<file path="config.mk">
export PLATFORM = ihp-sg13g2
export DESIGN_NAME = tnn_seq_neuron
export DESIGN_NICKNAME = d
export VERILOG_FILES = /design/src/rtl/tnn_pkg.sv /design/src/rtl/tnn_sign_acc.sv /design/src/rtl/tnn_seq_neuron.sv
export SDC_FILE = /design/constraint.sdc
export NUM_CORES = 1
export LEC_CHECK = 0
export BUFFER_PORTS_ARGS = -buffer_cell sg13g2_buf_2
export CAP_MARGIN = 15
export CORE_UTILIZATION = 50
export DETAILED_ROUTE_END_ITERATION = 10
export GPL_TIMING_DRIVEN = 0
export PLACE_DENSITY = 0.72
export SYNTH_ARGS = -nofsm -noshare
export SYNTH_HDL_FRONTEND = slang
export SYNTH_HIERARCHICAL = 1
export SYNTH_SLANG_ARGS = --single-unit
</file>
<file path="constraint.sdc">
create_clock -name clk -period 1.55 [get_ports clk]
set_input_delay 0.31 -clock clk [delete_from_list [all_inputs] [get_ports clk]]
set_output_delay 0.31 -clock clk [all_outputs]
set_load 0.05 [all_outputs]
</file>
<file path="src/rtl/tnn_pkg.sv">
// Shared types and sizing helpers for the sequential TNN threshold neuron.
package tnn_pkg;

  typedef enum logic {ST_ACCUM, ST_DONE} tnn_state_t;

  // Worst-case |sum| is N_IN * (2**W_IN - 1); one extra bit carries the sign.
  function automatic int acc_width(input int n_in, input int w_in);
    return w_in + $clog2(n_in) + 1;
  endfunction

endpackage

</file>
<file path="src/rtl/tnn_sign_acc.sv">
// Signed accumulator with clear, enable and add/subtract select.
// acc_sum is the value the accumulator would take this cycle if enabled.
module tnn_sign_acc #(
  parameter int W_IN  = 3,
  parameter int ACC_W = 7
) (
  input  logic                    clk,
  input  logic                    rst,
  input  logic                    clr,
  input  logic                    en,
  input  logic                    sub,
  input  logic [W_IN-1:0]         din,
  output logic signed [ACC_W-1:0] acc_sum
);

  logic signed [ACC_W-1:0] acc_q;
  logic signed [ACC_W-1:0] acc_d;
  logic signed [ACC_W-1:0] din_ext;

  // NOTE: every variable written here gets a default first, so no latch can be inferred.
  always_comb begin
    din_ext = ACC_W'(din);
    acc_sum = sub ? (acc_q - din_ext) : (acc_q + din_ext);
    acc_d   = acc_q;
    if (clr) begin
      acc_d = '0;
    end else if (en) begin
      acc_d = acc_sum;
    end
  end

  // NOTE: state registers use non-blocking assignments; reset is synchronous, active-high.
  always_ff @(posedge clk) begin
    if (rst) begin
      acc_q <= '0;
    end else begin
      acc_q <= acc_d;
    end
  end

endmodule

</file>
<file path="src/rtl/tnn_seq_neuron.sv">
// Sequential TNN threshold neuron: out_bit = (sum of first N_POS samples - sum of rest) > THRESH.
// Define TNN_MARGIN_OUT_EN to build the registered signed out_margin port.
module tnn_seq_neuron
  import tnn_pkg::*;
#(
  parameter  int N_IN   = 6,
  parameter  int W_IN   = 3,
  parameter  int N_POS  = 2,
  parameter  int THRESH = 0,
  localparam int ACC_W  = acc_width(N_IN, W_IN)
) (
  input  logic                    clk,
  input  logic                    rst,
  input  logic                    in_valid,
  output logic                    in_ready,
  input  logic [W_IN-1:0]         in_data,
  output logic                    out_valid,
  input  logic                    out_ready,
  output logic                    out_bit
`ifdef TNN_MARGIN_OUT_EN
  ,
  output logic signed [ACC_W-1:0] out_margin
`endif
);

  localparam int IDX_W = $clog2(N_IN);
  localparam logic signed [ACC_W-1:0] THRESH_C = ACC_W'(THRESH);

  tnn_state_t              state_q, state_d;
  logic [IDX_W-1:0]        idx_q, idx_d;
  logic                    out_valid_q, out_valid_d;
  logic                    out_bit_q, out_bit_d;
  logic                    acc_en, acc_clr, acc_sub;
  logic signed [ACC_W-1:0] acc_sum;

  assign acc_sub = (idx_q >= IDX_W'(N_POS));

  tnn_sign_acc #(
    .W_IN  (W_IN),
    .ACC_W (ACC_W)
  ) u_acc (
    .clk     (clk),
    .rst     (rst),
    .clr     (acc_clr),
    .en      (acc_en),
    .sub     (acc_sub),
    .din     (in_data),
    .acc_sum (acc_sum)
  );

`ifdef TNN_MARGIN_OUT_EN
  logic signed [ACC_W-1:0] margin_q, margin_d;
`endif

  always_comb begin
    state_d     = state_q;
    idx_d       = idx_q;
    out_valid_d = out_valid_q;
    out_bit_d   = out_bit_q;
    in_ready    = 1'b0;
    acc_en      = 1'b0;
    acc_clr     = 1'b0;
`ifdef TNN_MARGIN_OUT_EN
    margin_d    = margin_q;
`endif
    unique case (state_q)
      ST_ACCUM: begin
        in_ready = 1'b1;
        // acc_en gates everything, so in_data is never observed without a transfer.
        if (in_valid) begin
          acc_en = 1'b1;
          if (idx_q == IDX_W'(N_IN - 1)) begin
            acc_clr     = 1'b1;
            idx_d       = '0;
            out_valid_d = 1'b1;
            out_bit_d   = (acc_sum > THRESH_C);
`ifdef TNN_MARGIN_OUT_EN
            margin_d    = acc_sum - THRESH_C;
`endif
            state_d     = ST_DONE;
          end else begin
            idx_d = idx_q + 1'b1;
          end
        end
      end
      ST_DONE: begin
        if (out_ready) begin
          out_valid_d = 1'b0;
          state_d     = ST_ACCUM;
        end
      end
      default: state_d = ST_ACCUM;
    endcase
  end

  always_ff @(posedge clk) begin
    if (rst) begin
      state_q     <= ST_ACCUM;
      idx_q       <= '0;
      out_valid_q <= 1'b0;
      out_bit_q   <= 1'b0;
`ifdef TNN_MARGIN_OUT_EN
      margin_q    <= '0;
`endif
    end else begin
      state_q     <= state_d;
      idx_q       <= idx_d;
      out_valid_q <= out_valid_d;
      out_bit_q   <= out_bit_d;
`ifdef TNN_MARGIN_OUT_EN
      margin_q    <= margin_d;
`endif
    end
  end

  assign out_valid = out_valid_q;
  assign out_bit   = out_bit_q;
`ifdef TNN_MARGIN_OUT_EN
  assign out_margin = margin_q;
`endif

endmodule
</file>
Word level (Yosys, flattened, before mapping)

Index checks and enable logic that the tools add are counted.

Register bits after elaboration: 13
Output and inout bits: 3

Add/sub/neg operators: 3
Magnitude comparators: 2
Equality and inequality tests: 4
Multiplexer cells: 14
Bitwise logic cells: 1
Reduce and logical (&&, ||, !) cells: 4

Operators with widths:

| operator                                                                        | count |
|---|---|
| 1-bit 2-to-1 mux                                                                | 10 |
| 7-bit by 4-bit adder with 7-bit output                                          | 1 |
| 7-bit by 1-bit greater-than comparator with 1-bit output, second input constant | 1 |
| 7-bit 2-to-1 mux                                                                | 1 |
| 7-bit by 4-bit subtractor with 7-bit output                                     | 1 |
| 2-bit != test, second input constant                                            | 3 |
| 3-bit AND reduction                                                             | 2 |
| 1-bit one-hot mux with 2 select lines                                           | 2 |
| 3-bit by 1-bit adder with 3-bit output, second input constant                   | 1 |
| 3-bit == test, second input constant                                            | 1 |
| 3-bit by 2-bit >= comparator with 1-bit output, second input constant           | 1 |
| 3-bit 2-to-1 mux                                                                | 1 |
| 2-bit AND reduction                                                             | 1 |
| 2-bit OR reduction                                                              | 1 |
| 1-bit NOT                                                                       | 1 |

Depth between registers and ports, before layout

Gate-level depths: netlist (run 1).

Depth after elaboration: 5
Mapped depth: 12

Hierarchy

Netlist (run 1), hierarchy kept.

By module, submodules not included:

| module         | instances | cells each | area an instance (um^2) |
|---|---|---|---|
| tnn_sign_acc   | 1         | 110        | 1,467.7 |
| tnn_seq_neuron | 1         | 34         | 549.8 |

Worst setup path before layout (run 1)

OpenSTA, ideal clock, no wires.

Path kind: reg2reg
From: register idx_q[1]
To: register out_bit_q (netlist: out_bit)
Library setup time: 0.127 ns
Arrival: 1.509 ns
Data required time: 1.423 ns
Setup slack: -0.086 ns
Stages on the path, launching flop included: 12
Path buffers: 2
Clock period less this slack: 1.636 ns
Cell sequence: dfrbpq_1 or2_1 buf_8 o21ai_1 a22oi_1 nand4_1 o21ai_1 buf_4 mux2_2 xnor2_1 or4_1 o21ai_1

Cells in the longest elaborated chain, start to end: 3
Elaborated cells between the ends (all ways): 5

RTL lines:

| element                                                  | line                  | source |
|---|---|---|
| start, declared                                          | tnn_seq_neuron.sv:30  | `logic [IDX_W-1:0] idx_q, idx_d;` |
| start signal, assigned                                   | tnn_seq_neuron.sv:107 | `idx_q <= idx_d;` |
| 3-bit by 2-bit >= comparator with 1-bit output           | tnn_seq_neuron.sv:36  | `assign acc_sub = (idx_q >= IDX_W'(N_POS));` |
| via acc_sub                                              | tnn_seq_neuron.sv:33  | `logic acc_en, acc_clr, acc_sub;` |
| 7-bit 2-to-1 mux                                         | tnn_sign_acc.sv:23    | `acc_sum = sub ? (acc_q - din_ext) : (acc_q + din_ext);` |
| via acc_sum[6]                                           | tnn_seq_neuron.sv:34  | `logic signed [ACC_W-1:0] acc_sum;` |
| 7-bit by 1-bit greater-than comparator with 1-bit output | tnn_seq_neuron.sv:76  | `out_bit_d = (acc_sum > THRESH_C);` |
| end signal, assigned                                     | tnn_seq_neuron.sv:109 | `out_bit_q <= out_bit_d;` |
| end, declared                                            | tnn_seq_neuron.sv:32  | `logic out_bit_q, out_bit_d;` |

The timed path passes the listed nets, and every way through them passes these cells.
A chain may end at the register's enable or synchronous reset.

Worst setup path after layout (run 1)

From: register idx_q[2]
To: register out_bit_q (netlist: out_bit)

Same word-level chain as after synthesis.

==> results of run 1 <==
## path summary, 6_finish.rpt
kind | from | endpoint | depth (start not counted)
worst max register to register | idx_q[2] | out_bit | 11
worst min register to register | out_valid | out_valid | 2
worst max-delay path | idx_q[2] | out_bit | 11
worst min-delay path | out_valid | out_valid | 2
## per-stage QoR
stage	instance area (um^2)	instances	power, mW	worst slack (ns)
2_1_floorplan	2100	155	0.698	-0.0576
3_3_place_gp	2170	163	0.734	-0.250
3_5_place_dp	2210	168	0.749	-0.411
4_1_cts	2450	192	0.893	-0.184
5_1_grt	2470	195	0.953	-0.422
6_report	2470	195	0.905	-0.289
## registers in the layout (all words and copies together) (netlist names)
name,cells
out_bit,1
u_acc/acc_q,7
idx_q,3
out_valid,1
state_q,1
## worst max-delay path, cell delays in order, from the launching register on
cell      delay (ns)
dfrbpq_2        0.20
or2_1           0.14
buf_2           0.09
xnor2_1         0.09
a22oi_1         0.21
nand4_1         0.20
o21ai_1         0.08
buf_4           0.13
mux2_2          0.18
xnor2_1         0.09
or4_1           0.21
o21ai_1         0.09
## cell usage in the layout (no fill, tap or decap), types with 4 or more instances in the layout
cell type / netlist / routed
o21ai_1: 8 / 8
dfrbpq_1: 13 / 11
nor2_1: 14 / 14
nor2b_1: 7 / 7
a22oi_1: 4 / 4
xor2_1: 4 / 4
nand3_1: 5 / 5
buf_2: 1 / 16
nand2_1: 11 / 10
inv_1: 8 / 8
and3_1: 4 / 4
xnor2_1: 7 / 7
a21oi_1: 12 / 12
and2_1: 6 / 6
or2_1: 4 / 4
buf_1: 0 / 23
tiehi: 2 / 13
nand2b_1: 4 / 4
mux2_1: 7 / 7
## cell type report
type,instances,area share
inverters,8,0.0183
clock buffers,3,0.0110
flip-flops and latches,13,0.259
tie cells,13,0.0381
plain buffers,5,0.0433
clock inverters,1,0.00220
repair buffers,36,0.130
multi-input cells,116,0.499
## timing repair
item,4_1_cts,5_1_grt
setup endpoints to repair,5,6
setup buffers,20,5
pin swaps,8,9
gates resized for setup,9,3
## where the power goes
group	internal (mW)	total, mW	switching, mW
logic	0.154	0.292	0.138
registers	0.482	0.499	0.0165
clock network	0.0410	0.114	0.0733
total	0.677	0.905	0.228
## cell families (layout without fill, tap and decap cells)
family | Yosys count | in the layout | synth area share
and+or+nand+nor | 71 | 71 | 0.322
AOI/OAI and AO/OA | 25 | 25 | 0.119
other | 2 | 13 | 0.00719
xor gates and xnor gates | 11 | 11 | 0.0791
DFF | 13 | 13 | 0.316
muxes | 9 | 9 | 0.0827
buffers and inverters | 13 | 53 | 0.0746
## metal layers
metal | global-route usage | routed length, um | vias to the layer above
Metal1 | - | - | 589
Metal2 | 0.166 | 2080 | 501
Metal3 | 0.0832 | 1510 | 51
Metal4 | 0.00515 | 262 | 0
Metal5 | 0 | 0 | -
==> summary.md, run 1 <==
| Metric | Value |
|---|---|
| Hold Crit Class | reg -> reg |
| Port Buffers | 8 |
| #FFs+latches synth | 13 |
| Via Count | 1141 |
| Critical Path Sink Type | flop |
| Largest area contributor in the netlist | dfrbpq_1 |
| Grt ovf | 0 |
| Initial drt markers | 110 |
| H-Tree Level Count | 1 |
| CTS tree | built |
| CP max FO | 4 |
| Leakage | 92.7 nW |
| Die H | between 90 and 100 um |
| Gr usage total | 0.0607 |
| YS warnings | 4 |
| Pwr/cell area | 366 nW/um^2 |
| Multi-input logic area | approximately 1200 um^2 |
| Synth-to-layout area growth | 22.7% |
| Die Area | 9710 um^2 |
| Core area | 3800 um^2 |
| Worst-path clk slew | ~0.080 ns |
| Fin crit share | 1.19 |
| Starting Density | 0.531 |
| Synth top cells by count | 14 x nor2_1, 13 x dfrbpq_1, 12 x a21oi_1, 11 x nand2_1 |
| Top FF cell, synth | dfrbpq_1 |
| Max VDD drop | 0.00463 V |
| Startpoint types | flop |
| Number of global-route vias before repair | between 1000 and 1500 |
| Fin nets | 203 |
| Final setup margin | -0.289 ns |
| Cts bufs inserted | 3 |
| Synth Instances | 144 |
| Max-fanout violation count | 0 |
| Final GP Congestion | between 0.4 and 0.5 |
| Mean area per synthesized cell | 14.0 um^2 |
| Failing checks | negative setup slack |
| # hold bufs at CTS | 0 |
| Status | finished, violations left |
| FF+latch area | ~640 um^2 |
| Area fraction of the dominant cell type after synthesis | 0.316 |
| DP HPWL | approximately 2800 um |
| Crit path arrival time | 1.90 ns |
| # DRC | 0 |
| Final Hold Violating Endpoints | 0 |
| Final wirelength | 3850 um |
| Worst reg-to-reg setup slack | -0.29 ns |
| Pin count of the biggest net entering global routing | 9 |
| 1st-pass router iterations | 4 |
| TAP cells | 0 |
| Setup Skew | 0.00466 ns |
| Tmin final | 1.84 ns |
| DR vias/cell | 5.85 |
| Crit Path Category | reg -> reg |
| Post-route ant nets | 0 |
| Wire per inst | 19.8 um |
| Top-count cell post-synth | nor2_1 |
| Initial antenna violation count | 0 |
| FMAX | 0.544 GHz |
| Slew Limit Headroom | 0.907 |
| IO Count | 10 |
| Synth Cell Area | 2020 um^2 |
| Setup violators final | 5 |
| Post-layout util | 0.651 |
| # fillers | 217 |
| Yosys cell types | 30 |
| CTS sink count | 13 |
| Slew Viols, Final | 0 |
| CP required | between 1.5 and 2 ns |
| Clk Latency, worst-skew pair | between 0.15 and 0.2 ns |
| RSZ-0062 raised after global routing | yes |
| Setup_tns | -0.930 ns |
| Core Rows | 16 |
| Fraction of layout cells with a size suffix above 1 | 0.169 |
| Antenna cell count | 0 |
| Fin Hold WS | around 0.32 ns |
| Slew @ Worst Pin | 0.233 ns |
| Max Cap Violations | 0 |
| Root buffer cell | buf_2 |
| Clock buffer depth | 2 |
| First-pass GRT wire length | 6560 um |
| Register area share after synthesis | 0.316 |
| Synth top area cells | dfrbpq_1 32%, mux2_1 6.3%, a21oi_1 5.4% |
| Die X | ~99 um |
Note: power is estimated with default switching activity, not from simulation.
==> run 2, diff against run 1 <==
Settings changed: RECOVER_POWER set to 100.
==> summary.md, run 2 (synthesized netlist as in run 1, its figures left out) <==
| Metric | Value |
|---|---|
| Status | finished, violations left |
| Failing checks | negative setup slack |
| Slew Viols, Final | 0 |
| Fin Hold WS | 0.317 ns |
| Max VDD drop | 0.00459 V |
| Max Cap Violations | 0 |
| Worst-path clk slew | roughly 0.080 ns |
| Gr usage total | 0.0607 |
| Max incr delay on CP | 0.21 ns |
| Port Buffers | 8 |
| Hold Crit Class | reg -> reg |
| Fin nets | 203 |
| DP HPWL | ~2800 um |
| Pwr/cell area | 366 nW/um^2 |
| H-Tree Level Count | 1 |
| Final Hold Violating Endpoints | 0 |
| Commonest non-fill, non-tap cells in the layout | 28 x buf_1, 14 x nor2_1, 13 x tiehi |
| TAP cells | 0 |
| Cts bufs inserted | 3 |
| Setup Skew | 0.00469 ns |
| Starting Density | 0.531 |
| Core area | 3800 um^2 |
| Slew Limit Headroom | 0.907 |
| Number of global-route vias before repair | roughly 1100 |
| Crit path arrival time | 1.88 ns |
| Biggest regs | u_acc/acc_q: 7 flops, idx_q: 3 flops |
| # fillers | 219 |
| Core Rows | 16 |
| CP required | roughly 1.6 ns |
| Tot Pwr | 0.903 mW |
| Fin crit share | 1.18 |
| DR vias/cell | 5.87 |
| Max-fanout violation count | 0 |
| Metal3 wire length | 1510 um |
| Initial antenna violation count | 0 |
| Top reg by flops | u_acc/acc_q |
| Critical Path Sink Type | flop |
| Startpoint types | flop |
| Final wirelength | 3860 um |
| Clock buffer depth | 2 |
| Antenna cell count | 0 |
| CTS tree | built |
| Grt ovf | 0 |
| WL Metal4 | 218 um |
| CP delay by family, top | simple AND/OR/NAND/NOR gates |
| Slowest CP cell | or4_1 |
| Initial drt markers | 100 |
| Max reg flops | 7 |
| Die X | 98.5 um |
| Clk Latency, worst-skew pair | 0.18 ns |
| Die Area | 9710 um^2 |
| Slew @ Worst Pin | 0.233 ns |
| Tmin final | 1.82 ns |
| CP Cell Sequence | or2_1, buf_2, xnor2_1, a22oi_1, nand4_1, o21ai_1, buf_4, mux2_2, xnor2_1, or4_1, o21ai_1 |
| Root buffer cell | buf_2 |
| Fraction of layout cells with a size suffix above 1 | 0.144 |
| First-pass GRT wire length | between 6000 and 7000 um |
| CTS sink count | 13 |
| # DRC | 0 |
| Synth-to-layout area growth | 22.2% |
| 1st-pass router iterations | 4 |
| Leakage | about 90 nW |
| Worst slack at placement | -0.411 ns |
| CP Buf/Inv Count | 2 |
| Setup violators final | 5 |
| Crit Path Category | reg -> reg |
| Via Count | 1145 |
| RSZ-0062 raised after global routing | yes |
| IO Count | 10 |
| Final GP Congestion | ~0.47 |
| CP max FO | 4 |
| Metal2 wire length | 2130 um |
| # hold bufs at CTS | 0 |
| Pin count of the biggest net entering global routing | 9 |
| FMAX | 0.548 GHz |
| Multi-input logic area | 1230 um^2 |
| Final setup margin | -0.273 ns |
| Most common cell after layout, fill and taps aside | buf_1 |
| Die H | 98.5 um |
| Post-route ant nets | 0 |
| FF+latch area | about 640 um^2 |
| Wire per inst | 19.8 um |
| Post-layout util | 0.648 |
-- run 2: changes by cell type in the layout (fill, tap and decap cells not counted) --
cell,change
buf_1,+5
buf_2,-5
-- run 2: path summary, 6_finish.rpt --
check / startpoint / end / slack [ns] / cells after the start
worst max register to register: idx_q[2] / out_bit / -0.27 / 11
worst min register to register: out_valid / out_valid / 0.32 / 2
worst max-delay path: idx_q[2] / out_bit / -0.27 / 11
worst min-delay path: out_valid / out_valid / 0.32 / 2
-- run 2: through the flow --
step                area (um^2)  cells  setup TNS [ns]
finish                     2470    195          -0.831
global route               2470    195           -1.54
CTS                        2450    192          -0.237
detailed placement         2210    168          -0.984
global placement           2170    163          -0.250
floorplan                  2100    155         -0.0576
-- run 2: timing repair --
item,4_1_cts,5_1_grt
resized for setup,9,3
endpoints found under the setup margin,5,6
pin swaps,8,9
setup buffers,20,5
-- run 2: cell type report --
class	instances	share of cell area
buffer	5	0.0427
sequential	13	0.260
timing repair buffer	36	0.127
clock buffer	3	0.0110
inverter	8	0.0184
tie	13	0.0383
multi-input combinational	116	0.500
clock inverter	1	0.00221
-- run 2: metal layers --
| layer | GRT usage | part of all wire | vias to the layer above |
|---|---|---|---|
| Metal2 | 0.166 | 0.55 | 506 |
| Metal4 | 0.00515 | 0.057 | 0 |
| Metal5 | 0 | 0 | - |
| Metal1 | - | - | 590 |
| Metal3 | 0.0832 | 0.39 | 49 |
-- run 2: worst reg2reg max path, delay by kind of cell (launching register included) --
family          cells  stage delay [ns]
xor+xnor            2             0.18
compound gates      3             0.37
buf+inv             2             0.23
mux                 1             0.18
flops               1             0.20
simple gates        3             0.55
-- run 2: where the power goes --
| group | internal [mW] | total, mW | switching (mW) |
|---|---|---|---|
| Clock | 0.0410 | 0.114 | 0.0733 |
| Sequential | 0.482 | 0.499 | 0.0166 |
| Combinational | 0.153 | 0.289 | 0.137 |
| Total | 0.676 | 0.903 | 0.227 |
